`src/rtl/agc_pkg.sv`:
```
// Shared AGC types and helpers: FSM state encoding, counter sizing
// and the sample magnitude function reused by future RSSI logic.
package agc_pkg;

    typedef enum logic [1:0] {
        ST_SETTLE,
        ST_MEASURE,
        ST_REPORT
    } agc_state_e;

    localparam int MAG_W = 32;

    // Bits needed to hold 0..n inclusive, never narrower than one bit.
    function automatic int cnt_w(input int n);
        return (n < 1) ? 1 : $clog2(n + 1);
    endfunction

    function automatic logic [MAG_W-1:0] mag_abs(
        input logic signed [MAG_W-1:0] s
    );
        return s[MAG_W-1] ? MAG_W'(-s) : MAG_W'(s);
    endfunction

endpackage

```
`src/rtl/agc_overload_det_if.sv`:
```
// Sample stream in, overload decision out, between the ADC/VGA chain,
// the agc gain-search FSM and the overload detector.
interface agc_overload_det_if #(
    parameter int DATA_W = 16
);

    logic signed [DATA_W-1:0] amplified_signal;
    logic                     sample_valid;
    logic                     gain_changed;
    logic        [DATA_W-1:0] threshold;
    logic                     overload;
    logic                     overload_valid;
    logic        [DATA_W-1:0] peak_out;
    logic                     busy;

    modport master (
        output amplified_signal,
        output sample_valid,
        output gain_changed,
        output threshold,
        input  overload,
        input  overload_valid,
        input  peak_out,
        input  busy
    );

    modport slave (
        input  amplified_signal,
        input  sample_valid,
        input  gain_changed,
        input  threshold,
        output overload,
        output overload_valid,
        output peak_out,
        output busy
    );

endinterface

```
`src/rtl/agc_peak_tracker.sv`:
```
// Per-window magnitude peak and saturating threshold-hit accumulator.
module agc_peak_tracker
    import agc_pkg::*;
#(
    parameter int DATA_W   = 16,
    parameter int MIN_HITS = 2,
    parameter int HW       = cnt_w(MIN_HITS)
) (
    input  logic                     clk,
    input  logic                     rst_n,
    input  logic                     clr,
    input  logic                     en,
    input  logic signed [DATA_W-1:0] sample,
    input  logic        [DATA_W-1:0] thr,
    output logic        [DATA_W-1:0] peak,
    output logic        [HW-1:0]     hits
);

    localparam logic [HW-1:0] HIT_MAX = HW'(MIN_HITS);

    logic [DATA_W-1:0] mag;
    logic              hit;
    logic [DATA_W-1:0] peak_d, peak_q;
    logic [HW-1:0]     hits_d, hits_q;

    // The most negative sample maps to 2^(DATA_W-1), still DATA_W bits.
    assign mag = DATA_W'(mag_abs(MAG_W'(sample)));
    assign hit = (mag >= thr);

    always_comb begin
        peak_d = peak_q;
        hits_d = hits_q;
        if (clr) begin
            peak_d = '0;
            hits_d = '0;
        end else if (en) begin
            if (mag > peak_q) begin
                peak_d = mag;
            end
            if (hit && (hits_q != HIT_MAX)) begin
                hits_d = hits_q + HW'(1);
            end
        end
    end

    always_ff @(posedge clk or negedge rst_n) begin
        if (!rst_n) begin
            peak_q <= '0;
            hits_q <= '0;
        end else begin
            peak_q <= peak_d;
            hits_q <= hits_d;
        end
    end

    assign peak = peak_q;
    assign hits = hits_q;

endmodule

```
`src/rtl/agc_overload_det.sv`:
```
// AGC overload detector: settle after each gain change, then report
// per-window overload and peak magnitude to the agc gain-search FSM.
module agc_overload_det
    import agc_pkg::*;
#(
    parameter int DATA_W   = 16,
    parameter int WINDOW   = 64,
    parameter int SETTLE   = 16,
    parameter int MIN_HITS = 2
) (
    input  logic                clk,
    input  logic                RESETn,
    agc_overload_det_if.slave   bus
);

    localparam int CW = cnt_w(WINDOW);
    localparam int SW = cnt_w(SETTLE);
    localparam int HW = cnt_w(MIN_HITS);

    localparam logic [CW-1:0] WIN_LAST = CW'(WINDOW - 1);
    localparam logic [SW-1:0] SET_LAST = SW'((SETTLE > 0) ? SETTLE - 1 : 0);
    localparam logic [HW-1:0] HIT_MAX  = HW'(MIN_HITS);

    agc_state_e        state_d, state_q;
    logic [CW-1:0]     sample_cnt_d, sample_cnt_q;
    logic [SW-1:0]     settle_cnt_d, settle_cnt_q;
    logic [DATA_W-1:0] thr_d, thr_q;
    logic              overload_d, overload_q;
    logic              ov_valid_d, ov_valid_q;
    logic [DATA_W-1:0] peak_out_d, peak_out_q;

    logic              trk_clr;
    logic              trk_en;
    logic              start;
    logic [DATA_W-1:0] trk_peak;
    logic [HW-1:0]     trk_hits;

    agc_peak_tracker #(
        .DATA_W   (DATA_W),
        .MIN_HITS (MIN_HITS),
        .HW       (HW)
    ) u_trk (
        .clk    (clk),
        .rst_n  (RESETn),
        .clr    (trk_clr),
        .en     (trk_en),
        .sample (bus.amplified_signal),
        .thr    (thr_q),
        .peak   (trk_peak),
        .hits   (trk_hits)
    );

    always_comb begin
        state_d      = state_q;
        sample_cnt_d = sample_cnt_q;
        settle_cnt_d = settle_cnt_q;
        thr_d        = thr_q;
        overload_d   = overload_q;
        ov_valid_d   = 1'b0;
        peak_out_d   = peak_out_q;
        trk_clr      = 1'b0;
        trk_en       = 1'b0;
        start        = 1'b0;

        // A gain change aborts whatever is in flight, including a report.
        if (bus.gain_changed) begin
            state_d      = ST_SETTLE;
            settle_cnt_d = '0;
            sample_cnt_d = '0;
            trk_clr      = 1'b1;
        end else begin
            unique case (state_q)
                ST_SETTLE: begin
                    if (SETTLE == 0) begin
                        start = 1'b1;
                    end else if (bus.sample_valid) begin
                        if (settle_cnt_q == SET_LAST) begin
                            start = 1'b1;
                        end else begin
                            settle_cnt_d = settle_cnt_q + SW'(1);
                        end
                    end
                end
                ST_MEASURE: begin
                    if (bus.sample_valid) begin
                        trk_en = 1'b1;
                        if (sample_cnt_q == WIN_LAST) begin
                            state_d      = ST_REPORT;
                            sample_cnt_d = '0;
                        end else begin
                            sample_cnt_d = sample_cnt_q + CW'(1);
                        end
                    end
                end
                ST_REPORT: begin
                    overload_d = (trk_hits == HIT_MAX);
                    peak_out_d = trk_peak;
                    ov_valid_d = 1'b1;
                    start      = 1'b1;
                end
                default: begin
                    state_d = ST_SETTLE;
                end
            endcase
        end

        // Window start: fresh threshold, cleared counters and accumulators.
        if (start) begin
            state_d      = ST_MEASURE;
            settle_cnt_d = '0;
            sample_cnt_d = '0;
            thr_d        = bus.threshold;
            trk_clr      = 1'b1;
        end
    end

    always_ff @(posedge clk or negedge RESETn) begin
        if (!RESETn) begin
            state_q      <= ST_SETTLE;
            sample_cnt_q <= '0;
            settle_cnt_q <= '0;
            thr_q        <= '0;
            overload_q   <= 1'b0;
            ov_valid_q   <= 1'b0;
            peak_out_q   <= '0;
        end else begin
            state_q      <= state_d;
            sample_cnt_q <= sample_cnt_d;
            settle_cnt_q <= settle_cnt_d;
            thr_q        <= thr_d;
            overload_q   <= overload_d;
            ov_valid_q   <= ov_valid_d;
            peak_out_q   <= peak_out_d;
        end
    end

    assign bus.overload       = overload_q;
    assign bus.overload_valid = ov_valid_q;
    assign bus.peak_out       = peak_out_q;
    assign bus.busy           = (state_q == ST_SETTLE);

endmodule
```
`src/flat_wrapper.sv`:
```
// flat-port wrapper written by rule: the top's interface ports become plain ports
module agc_overload_det_flat import agc_pkg::*;
#(
    parameter int DATA_W   = 16,
    parameter int WINDOW   = 64,
    parameter int SETTLE   = 16,
    parameter int MIN_HITS = 2
)
  (clk, RESETn, bus_amplified_signal, bus_sample_valid, bus_gain_changed, bus_threshold, bus_overload, bus_overload_valid, bus_peak_out, bus_busy);
  agc_overload_det_if #(.DATA_W(DATA_W)) bus_i ();
  input  logic clk;
  input  logic RESETn;
  input wire logic [$bits(bus_i.amplified_signal)-1:0] bus_amplified_signal;
  input wire logic [$bits(bus_i.sample_valid)-1:0] bus_sample_valid;
  input wire logic [$bits(bus_i.gain_changed)-1:0] bus_gain_changed;
  input wire logic [$bits(bus_i.threshold)-1:0] bus_threshold;
  output wire logic [$bits(bus_i.overload)-1:0] bus_overload;
  output wire logic [$bits(bus_i.overload_valid)-1:0] bus_overload_valid;
  output wire logic [$bits(bus_i.peak_out)-1:0] bus_peak_out;
  output wire logic [$bits(bus_i.busy)-1:0] bus_busy;
  assign bus_i.amplified_signal = bus_amplified_signal;
  assign bus_i.sample_valid = bus_sample_valid;
  assign bus_i.gain_changed = bus_gain_changed;
  assign bus_i.threshold = bus_threshold;
  assign bus_overload = bus_i.overload;
  assign bus_overload_valid = bus_i.overload_valid;
  assign bus_peak_out = bus_i.peak_out;
  assign bus_busy = bus_i.busy;
  agc_overload_det #(.DATA_W(DATA_W), .WINDOW(WINDOW), .SETTLE(SETTLE), .MIN_HITS(MIN_HITS)) u_core (.clk(clk), .RESETn(RESETn), .bus(bus_i));
endmodule
```
`config.mk`:
```
export PLATFORM = asap7
export DESIGN_NAME = agc_overload_det_flat
export DESIGN_NICKNAME = d
export VERILOG_FILES = /design/src/rtl/agc_pkg.sv /design/src/rtl/agc_overload_det_if.sv /design/src/rtl/agc_peak_tracker.sv /design/src/rtl/agc_overload_det.sv /design/src/flat_wrapper.sv
export SDC_FILE = /design/constraint.sdc
export NUM_CORES = 1
export LEC_CHECK = 0
export BUFFER_PORTS_ARGS = -buffer_cell BUFx4_ASAP7_75t_R
export CORE_MARGIN = 1
export CORE_UTILIZATION = 55
export CORNER = WC
export DETAILED_ROUTE_END_ITERATION = 10
export GPL_TIMING_DRIVEN = 0
export PLACE_DENSITY_LB_ADDON = 0.05
export SLEW_MARGIN = 10
export SYNTH_ARGS = -nofsm -noshare
export SYNTH_HDL_FRONTEND = slang
export SYNTH_HIERARCHICAL = 1
export SYNTH_MINIMUM_KEEP_SIZE = 0
export SYNTH_SLANG_ARGS = --single-unit
export TNS_END_PERCENT = 100
```
`constraint.sdc`:
```
# times in ps, capacitances in fF
create_clock -name clk -period 990 [get_ports clk]
set_input_delay 148.5 -clock clk [delete_from_list [all_inputs] [get_ports clk]]
set_output_delay 148.5 -clock clk [all_outputs]
set_load 10 [all_outputs]
```
==> impl_metrics.json, run 1 <==
{
  "cts_buffer_depth": 2,
  "leakage_nw": 958,
  "firstDrtPassIters": 4,
  "core_area_sq_um": 124,
  "worstPathCellList": "BUFx4 -> OR4x1 -> BUFx6f -> OR4x1 -> BUFx6f -> OR5x1 -> OA211x2 -> AOI211x1 -> AO31x2 -> AO31x2 -> BUFx2 -> OA211x2 -> BUFx6f",
  "crit_path_end_kind": "flop",
  "cp.arrival_ps": 804,
  "tightest_slew_ps": 249,
  "die_y_um": 13.3,
  "slew_headroom": 0.223,
  "nFillCells": 707,
  "drtIter0Drc": 94,
  "holdWs_ps": 92.5,
  "dieArea_sq_um": 176,
  "dr_wl_m3_um": 660,
  "antennaDiodeCount": 0,
  "clock.fmax_mhz": 1340,
  "worstHoldPathCells": 2,
  "grt_max_degree": 67,
  "finalWeightedCongestion": 0.569,
  "p_total_mw": 0.112,
  "wl_m2_um": 556,
  "post-cts-setup-buffer-count": 0,
  "cts_resized": 0,
  "vias": 5017,
  "clock-root-buffer": "BUFx4",
  "status": "completed",
  "finalNetCount": 680,
  "start_util": 0.561,
  "post-route-period-util": 0.751,
  "crit_type": "input pin to flop",
  "io_buffers": 50,
  "hold_path_class": "flop to flop",
  "synth-main-ff-cell": "DFFASRHQNx1",
  "die_x_um": 13.3,
  "track_usage": 0.0979,
  "wl_m4_um": 115,
  "numCtsBuffers": 9,
  "ys_seq_area_frac": 0.359,
  "cp_max_fo": 10,
  "switching_power_mw": 0.0396,
  "hold_viol": 0,
  "report.final.slew_viol_count": 0,
  "slowest_delay_ps": 68,
  "cts_tree": "done",
  "fin_skew_ps": 6.21,
  "h-tree-depth": 3,
  "p_seq_frac": 0.346,
  "grt_pass1_vias": 4646,
  "setup-violations-final": 0,
  "dp.final_hpwl_mm": 1.06,
  "drtAntennaViolNets": 0,
  "timing.setup.tns_ps": 0,
  "syn_area_sq_um": 69.7,
  "via_per_inst": 6.86,
  "yosys_warnings": 34,
  "ys_ff_latch": 66,
  "crit_required_ps": 1051,
  "drv_cap": 0,
  "grt_setup_unrepaired": "no",
  "critPathLaunchType": "input pin",
  "areaGrowthSynthToFinish_pct": 17.0,
  "layout_min_cycle_time_ps": 744,
  "pwr-share-comb": 0.284,
  "grt-ovfl-total": 0,
  "clk_latency_ps": 92,
  "hold_buffers": 0,
  "grt_pass1_wl_mm": 2.23,
  "ys_types": 43,
  "clock_sinks": 66,
  "pin_count": 55,
  "route.final.wire_length_mm": 1.38,
  "p_per_area_nw_per_um2": 1370,
  "cpMaxStageDelayCell": "OR5x1",
  "rows": 41,
  "swShare": 0.355,
  "path_clk_slew_ps": 34,
  "clkPwrFrac": 0.370,
  "wl_per_cell_um": 1.88,
  "fin_util": 0.656,
  "ir_drop_v": 0.00109,
  "r2r_cells": 11,
  "internal-power_mw": 0.0711,
  "async_flop_share": 1.00,
  "drive_above_1_share": 0.382,
  "timing.critical_path.mode_cell": "BUFx6f",
  "syn_avg_cell_area_sq_um": 0.134,
  "remaining_drc_errors": 0,
  "synthCells": 519
}
==> flip-flops by register name, indices dropped and copies added (netlist names) <==
name	flops
u_core/thr_q	16
u_core/bus.peak_out	16
u_core/settle_cnt_q	5
u_core/bus.overload_valid	1
u_core/bus.overload	1
u_core/state_q	2
u_core/u_trk/hits	2
u_core/sample_cnt_q	7
u_core/u_trk/peak	16
==> worst paths after layout <==
kind	from	endpoint	slack, ps
min reg2reg	u_core/sample_cnt_q[6]	u_core/sample_cnt_q[6]	93
min	u_core/sample_cnt_q[6]	u_core/sample_cnt_q[6]	93
max reg2reg	u_core/u_trk/peak[7]	u_core/u_trk/peak[1]	333
max in group asynchronous	RESETn	u_core/settle_cnt_q[3]	821
max	bus_amplified_signal[2]	u_core/u_trk/peak[12]	246
min in group asynchronous	RESETn	u_core/bus.peak_out[11]	97
==> cell type report <==
class / instances / area, sq um / area share
clock inverter: 4 / 0.321 / 0.00393
multi-input combinational: 322 / 36.1 / 0.443
tie: 66 / 2.89 / 0.0354
clock buffer: 12 / 1.24 / 0.0152
buffer: 41 / 4.61 / 0.0565
tap: 82 / 2.39 / 0.0293
timing repair buffer: 50 / 5.10 / 0.0625
sequential: 66 / 25.0 / 0.307
inverter: 88 / 3.89 / 0.0477
==> metrics by stage <==
stage	cells	worst slack (ps)	instance area, sq um
2_1_floorplan	583	216	72.5
3_3_place_gp	715	159	80.0
3_5_place_dp	715	157	80.0
4_1_cts	731	253	81.6
5_1_grt	731	238	81.6
6_report	731	246	81.6
==> cells by family after synthesis <==
| logic type | Yosys count | synth area share |
|---|---|---|
| simple gates | 159 | 0.211 |
| buf+inv | 129 | 0.122 |
| flops | 66 | 0.359 |
| xor+xnor | 33 | 0.0759 |
| other cells | 2 | 0.00125 |
| fa+ha+maj | 7 | 0.0132 |
| compound gates | 123 | 0.218 |
==> synth_stat cells (2+ instances only) <==
cell type | number | area (sq um)
OR4x1 | 14 | 1.43
OA21x2 | 12 | 1.22
OA222x2 | 3 | 0.525
AO31x2 | 2 | 0.467
BUFx6f | 19 | 2.77
INVx1 | 86 | 3.76
NAND2x1 | 31 | 2.71
AO21x1 | 30 | 2.62
AO221x1 | 4 | 0.583
AO21x2 | 10 | 1.02
AO22x1 | 5 | 0.656
OR3x1 | 17 | 1.49
OAI21x1 | 10 | 1.17
AND4x1 | 3 | 0.306
NOR2x1 | 14 | 1.22
AND3x1 | 28 | 2.45
AND5x1 | 3 | 0.350
OA211x2 | 21 | 2.45
XOR2x2 | 11 | 1.76
AOI211x1 | 5 | 0.875
AO211x2 | 3 | 0.700
BUFx3 | 3 | 0.262
OR2x2 | 9 | 0.787
AOI21x1 | 4 | 0.467
AOI22x1 | 4 | 0.583
NAND3x1 | 2 | 0.321
AND2x2 | 29 | 2.54
MAJx2 | 7 | 0.919
OR5x1 | 6 | 0.700
DFFASRHQNx1 | 66 | 25.0
OA31x2 | 5 | 1.09
TIEHIx1 | 2 | 0.0875
XNOR2x2 | 22 | 3.53
BUFx2 | 18 | 1.31
OA22x2 | 3 | 0.437
==> cell usage in the layout, fill, tap and decap left out, types with 4 or more instances in the layout <==
cell type,n
INVx1,86
DFFASRHQNx1,66
TIEHIx1,66
BUFx4,59
NAND2x1,31
AO21x1,30
AND2x2,29
AND3x1,28
XNOR2x2,22
OA211x2,21
BUFx2,20
BUFx6f,19
OR3x1,17
OR4x1,14
NOR2x1,14
OA21x2,12
XOR2x2,11
OAI21x1,10
AO21x2,10
OR2x2,9
MAJx2,7
OR5x1,6
AOI211x1,5
OA31x2,5
AO22x1,5
INVx3,4
AOI21x1,4
AO221x1,4
AOI22x1,4
==> per-layer routing <==
layer  part of all wire  GRT usage  vias up
M7                    0          0        -
M6                    0          0        0
M5                0.032     0.0352        0
M4                0.084     0.0245       35
M3                 0.48      0.189      273
M2                 0.40      0.235     2786
M1                    -          -     1923
==> power groups by stage <==
stage | Sequential, mW | Combinational, mW | Clock [mW]
4_1_cts | 0.0387 | 0.0315 | 0.0419
5_1_grt | 0.0387 | 0.0331 | 0.0441
2_1_floorplan | 0.0397 | 0.0241 | 0
6_report | 0.0387 | 0.0317 | 0.0413
3_5_place_dp | 0.0398 | 0.0314 | 0
3_3_place_gp | 0.0397 | 0.0311 | 0
==> worst max-delay path: cells and delay by family <==
| kind | cells | cell delay, ps |
|---|---|---|
| simple gates | 3 | 193 |
| buf+inv | 5 | 198 |
| compound gates | 5 | 259 |
Power figures use the tool's default switching activity.
==> run 2, diff against run 1 <==
==> constraint.sdc (replaced) <==
# times in ps, capacitances in fF
create_clock -name clk -period 730 [get_ports clk]
set_input_delay 109.5 -clock clk [delete_from_list [all_inputs] [get_ports clk]]
set_output_delay 109.5 -clock clk [all_outputs]
set_load 10 [all_outputs]
==> impl_metrics.json, run 2 (same netlist as run 1, synthesis figures left out) <==
{
  "grt_pass1_wl_mm": 2.21,
  "critPathLaunchType": "input pin",
  "rows": 41,
  "cp_max_fo": 10,
  "grt_max_degree": 67,
  "dp.cells": 715,
  "ir_drop_v": 0.00129,
  "hold_path_class": "input pin to flop",
  "crit_required_ps": 790,
  "layout.cells.non_filler": 730,
  "clock-root-buffer": "BUFx4",
  "dieArea_sq_um": 176,
  "die_y_um": 13.3,
  "setup-violations-final": 0,
  "cts_tree": "done",
  "layout_min_cycle_time_ps": 698,
  "final_cell_area_sq_um": 81.6,
  "cts_buffer_depth": 2,
  "dp_slack_ps": -50.0,
  "final_common_cell": "INVx1",
  "start_util": 0.561,
  "status": "completed",
  "p_total_mw": 0.152,
  "switching_power_mw": 0.0520,
  "cp.arrival_ps": 758,
  "vias": 4964,
  "remaining_drc_errors": 0,
  "track_usage": 0.0982,
  "path_clk_slew_ps": 31,
  "antennaDiodeCount": 0,
  "fin_skew_ps": 6.79,
  "swShare": 0.343,
  "internal-power_mw": 0.0987,
  "holdWs_ps": 57.1,
  "h-tree-depth": 3,
  "hold_buffers": 0,
  "post-route-period-util": 0.956,
  "clock.fmax_mhz": 1430,
  "crit_path_end_kind": "flop",
  "drive_above_1_share": 0.381,
  "clkPwrFrac": 0.373,
  "post-cts-setup-buffer-count": 0,
  "grt_setup_unrepaired": "no",
  "setup_ws_ps": 32.2,
  "grt_pass1_vias": 4655,
  "via_per_inst": 6.80,
  "place_area_sq_um": 80.0,
  "numCtsBuffers": 9,
  "hold_viol": 0,
  "areaGrowthSynthToFinish_pct": 17.1,
  "core_area_sq_um": 124,
  "firstDrtPassIters": 4,
  "pwr-share-comb": 0.281,
  "p_per_area_nw_per_um2": 1860,
  "p_seq_frac": 0.346,
  "route.final.wire_length_mm": 1.37,
  "leakage_nw": 961,
  "pin_count": 55,
  "drtAntennaViolNets": 0,
  "crit_type": "input pin to flop",
  "grt-ovfl-total": 0,
  "tightest_slew_ps": 243,
  "slew_headroom": 0.239,
  "cts_resized": 0,
  "wl_per_cell_um": 1.88,
  "finalNetCount": 680,
  "final_cell_mix": "INVx1, DFFASRHQNx1, TIEHIx1",
  "dp.final_hpwl_mm": 1.07,
  "drtIter0Drc": 75,
  "die_x_um": 13.3,
  "clk_latency_ps": 92,
  "clock_sinks": 66,
  "io_buffers": 50,
  "drv_cap": 0,
  "report.final.slew_viol_count": 0,
  "finalWeightedCongestion": 0.581
}
-- run 2: cell count changes in the layout (fill, tap and decap cells not counted), sizes merged --
cell,previous run,this run
BUF,103,102
-- run 2: through the flow --
stage | setup TNS [ps] | utilization
floorplan | 0 | -
global placement | -641 | 0.644
detailed placement | -682 | 0.644
CTS | 0 | 0.657
global route | 0 | 0.657
finish | 0 | 0.657
-- run 2: path summary, 6_finish.rpt --
path | start | end | slack (ps) | cells after the start
min in group asynchronous | RESETn | u_core/bus.peak_out[8] | 59 | 1
hold reg to reg | u_core/sample_cnt_q[6] | u_core/sample_cnt_q[6] | 94 | 2
max in group asynchronous | RESETn | u_core/thr_q[5] | 598 | 1
hold / removal | bus_threshold[0] | u_core/thr_q[0] | 57 | 2
setup reg to reg | u_core/u_trk/peak[7] | u_core/u_trk/peak[1] | 84 | 11
setup / recovery | bus_amplified_signal[2] | u_core/u_trk/peak[1] | 32 | 13
-- run 2: layout make-up --
class,instances,area [sq um]
Timing Repair Buffer,50,5.10
Fill cell,721,42.7
Clock buffer,11,1.30
Clock inverter,4,0.306
Buffer,41,4.62
Sequential cell,66,25.0
Multi-Input combinational cell,322,36.1
Tap cell,82,2.39
Inverter,88,3.89
Tie cell,66,2.89
-- run 2: metal layers --
| layer | GRT usage | wire length [um] | share of wire |
|---|---|---|---|
| M2 | 0.226 | 543 | 0.40 |
| M3 | 0.197 | 668 | 0.49 |
| M4 | 0.0245 | 113 | 0.082 |
| M5 | 0.0354 | 45 | 0.033 |
| M6 | 0 | 0 | 0 |
| M7 | 0 | 0 | 0 |
-- run 2: worst max-delay path, cell delays in order --
cell and delay [ps]:
BUFx4 39, OR4x1 65, BUFx6f 37, OR4x1 63, BUFx6f 37, OR5x1 68, OA211x2 63, AOI211x1 45
AO31x2 46, AO31x2 53, BUFx3 51, OA211x2 50, BUFx6f 24
-- run 2: power by group through the flow --
stage	combinational [mW]	sequential [mW]	clock (mW)
after detailed placement	0.0423	0.0539	0
after CTS	0.0425	0.0524	0.0578
final	0.0426	0.0524	0.0566
after global routing	0.0447	0.0525	0.0609
after floorplan	0.0325	0.0538	0
after global placement	0.0419	0.0538	0
==> run 3, diff against run 2 <==
--- a/config.mk
+++ b/config.mk
@@ -6,12 +6,14 @@
 export NUM_CORES = 1
 export LEC_CHECK = 0
 export BUFFER_PORTS_ARGS = -buffer_cell BUFx4_ASAP7_75t_R
+export CORE_ASPECT_RATIO = 0.5
 export CORE_MARGIN = 1
 export CORE_UTILIZATION = 55
 export CORNER = WC
 export DETAILED_ROUTE_END_ITERATION = 10
 export GPL_TIMING_DRIVEN = 0
 export PLACE_DENSITY_LB_ADDON = 0.05
+export SETUP_SLACK_MARGIN = 50.0
 export SLEW_MARGIN = 10
 export SYNTH_ARGS = -nofsm -noshare
 export SYNTH_HDL_FRONTEND = slang
==> impl_metrics.json, run 3 (same netlist as run 1, synthesis figures left out) <==
{
  "status": "completed",
  "setup-violations-final": 0,
  "final_common_cell": "INVx1",
  "track_usage": 0.0930,
  "die_y_um": 9.96,
  "firstDrtPassIters": 3,
  "post-route-period-util": 0.917,
  "critPathLaunchType": "input pin",
  "holdWs_ps": 54.2,
  "grt_pass1_wl_mm": 2.15,
  "dp.cells": 691,
  "pin_count": 55,
  "fin_skew_ps": 7.10,
  "clock_sinks": 66,
  "dieArea_sq_um": 179,
  "drive_above_1_share": 0.383,
  "grt_setup_unrepaired": "no",
  "start_util": 0.561,
  "swShare": 0.347,
  "multi_input_area_sq_um": 36.1,
  "tightest_slew_ps": 253,
  "clkPwrFrac": 0.405,
  "hold_viol": 0,
  "layout_min_cycle_time_ps": 670,
  "timing.setup.tns_ps": 0,
  "vias": 4980,
  "rows": 29,
  "route.final.wire_length_mm": 1.32,
  "h-tree-depth": 3,
  "switching_power_mw": 0.0554,
  "cts_tree": "done",
  "clock.fmax_mhz": 1490,
  "grt-ovfl-total": 0,
  "crit_type": "input pin to flop",
  "grt_pass1_vias": 4604,
  "final_cell_mix": "INVx1, DFFASRHQNx1, TIEHIx1",
  "wl_per_cell_um": 1.86,
  "numCtsBuffers": 9,
  "report.final.slew_viol_count": 0,
  "leakage_nw": 974,
  "drtIter0Drc": 112,
  "p_per_area_nw_per_um2": 1960,
  "ir_drop_v": 0.000754,
  "cts_buffer_depth": 2,
  "finalWeightedCongestion": 0.582,
  "drv_cap": 0,
  "remaining_drc_errors": 0,
  "finalNetCount": 681,
  "crit_required_ps": 817,
  "layout.cells.non_filler": 708,
  "pwr-share-comb": 0.267,
  "cp_max_fo": 10,
  "dp.final_hpwl_mm": 1.01,
  "clk_latency_ps": 92,
  "slew_headroom": 0.210,
  "regArea_sq_um": 25.0,
  "drtAntennaViolNets": 0,
  "hold_path_class": "input pin to flop",
  "timing.critical_path.mode_cell": "BUFx6f",
  "path_clk_slew_ps": 36,
  "slowest_delay_ps": 68,
  "die_x_um": 17.9,
  "io_buffers": 50,
  "internal-power_mw": 0.103,
  "p_total_mw": 0.160,
  "p_seq_frac": 0.328,
  "grt_max_degree": 67,
  "fin_util": 0.655,
  "cpMaxStageDelayCell": "OR5x1",
  "worstPathCellList": "BUFx4 -> OR4x1 -> BUFx6f -> OR4x1 -> BUFx6f -> OR5x1 -> OA211x2 -> AOI211x1 -> AO31x2 -> AO31x2 -> BUFx6f -> NAND2x1 -> OA211x2 -> BUFx6f",
  "areaGrowthSynthToFinish_pct": 16.8,
  "antennaDiodeCount": 0,
  "clock-root-buffer": "BUFx4",
  "nFillCells": 721,
  "core_area_sq_um": 124,
  "cp.arrival_ps": 757,
  "crit_path_end_kind": "flop",
  "via_per_inst": 7.03
}
[run 3: cell count changes in the layout (fill, tap and decap cells not counted)]
cell and change:
INVx3 -3, INVx5 +1, BUFx12f +1, BUFx8 +1
INVx4 +1, INVx6 +1
[run 3: per-layer routing]
metal | vias to the layer above | global-route usage | wire length (um) | part of all wire
M7 | - | 0 | 0 | 0
M1 | 1925 | - | - | -
M2 | 2720 | 0.232 | 546 | 0.41
M3 | 277 | 0.175 | 600 | 0.45
M5 | 4 | 0.0252 | 41 | 0.031
M4 | 54 | 0.0235 | 126 | 0.096
M6 | 0 | 0 | 3 | 0.0023
[run 3: path summary, 6_finish.rpt]
| path | from | to | slack, ps | depth (start not counted) |
|---|---|---|---|---|
| setup / recovery | bus_amplified_signal[2] | u_core/u_trk/peak[1] | 60 | 14 |
| hold / removal | bus_threshold[1] | u_core/thr_q[1] | 54 | 2 |
| setup reg to reg | u_core/u_trk/peak[7] | u_core/u_trk/peak[3] | 80 | 11 |
| hold reg to reg | u_core/sample_cnt_q[6] | u_core/sample_cnt_q[6] | 92 | 2 |
| max in group asynchronous | RESETn | u_core/settle_cnt_q[3] | 596 | 1 |
| min in group asynchronous | RESETn | u_core/bus.overload | 58 | 1 |
[run 3: cell type report]
cell class,instances,area share
plain buffers,41,0.0591
clock buffers,12,0.0181
clock inverters,4,0.00483
inverters,88,0.0478
multi-input cells,322,0.443
flip-flops and latches,66,0.307
well taps,58,0.0208
tie cells,66,0.0354
repair buffers,51,0.0635
[run 3: critical path, delay by kind of cell]
family | cells | cell delay (ps)
simple gates | 4 | 204
compound gates | 5 | 258
buf+inv | 5 | 179
[run 3: through the flow]
stage | cell area (sq um) | setup WS (ps)
2_1_floorplan | 72.7 | 15.0
3_3_place_gp | 79.5 | -36.0
3_5_place_dp | 79.5 | -35.9
4_1_cts | 81.4 | 60.4
5_1_grt | 81.5 | 51.7
6_report | 81.5 | 60.5
[run 3: power groups by stage]
stage	registers [mW]	logic (mW)	clock network [mW]
detailed placement	0.0539	0.0423	0
CTS	0.0524	0.0424	0.0653
finish	0.0523	0.0426	0.0646
global placement	0.0538	0.0422	0
global route	0.0524	0.0446	0.0684
floorplan	0.0538	0.0326	0
[run 3: repair_timing]
item                                    in CTS  in global routing
setup buffers                                0                  1
hold endpoints to repair                     0                  0
resized for setup                            0                  1
endpoints found under the setup margin       0                  3
hold buffers                                 0                  0
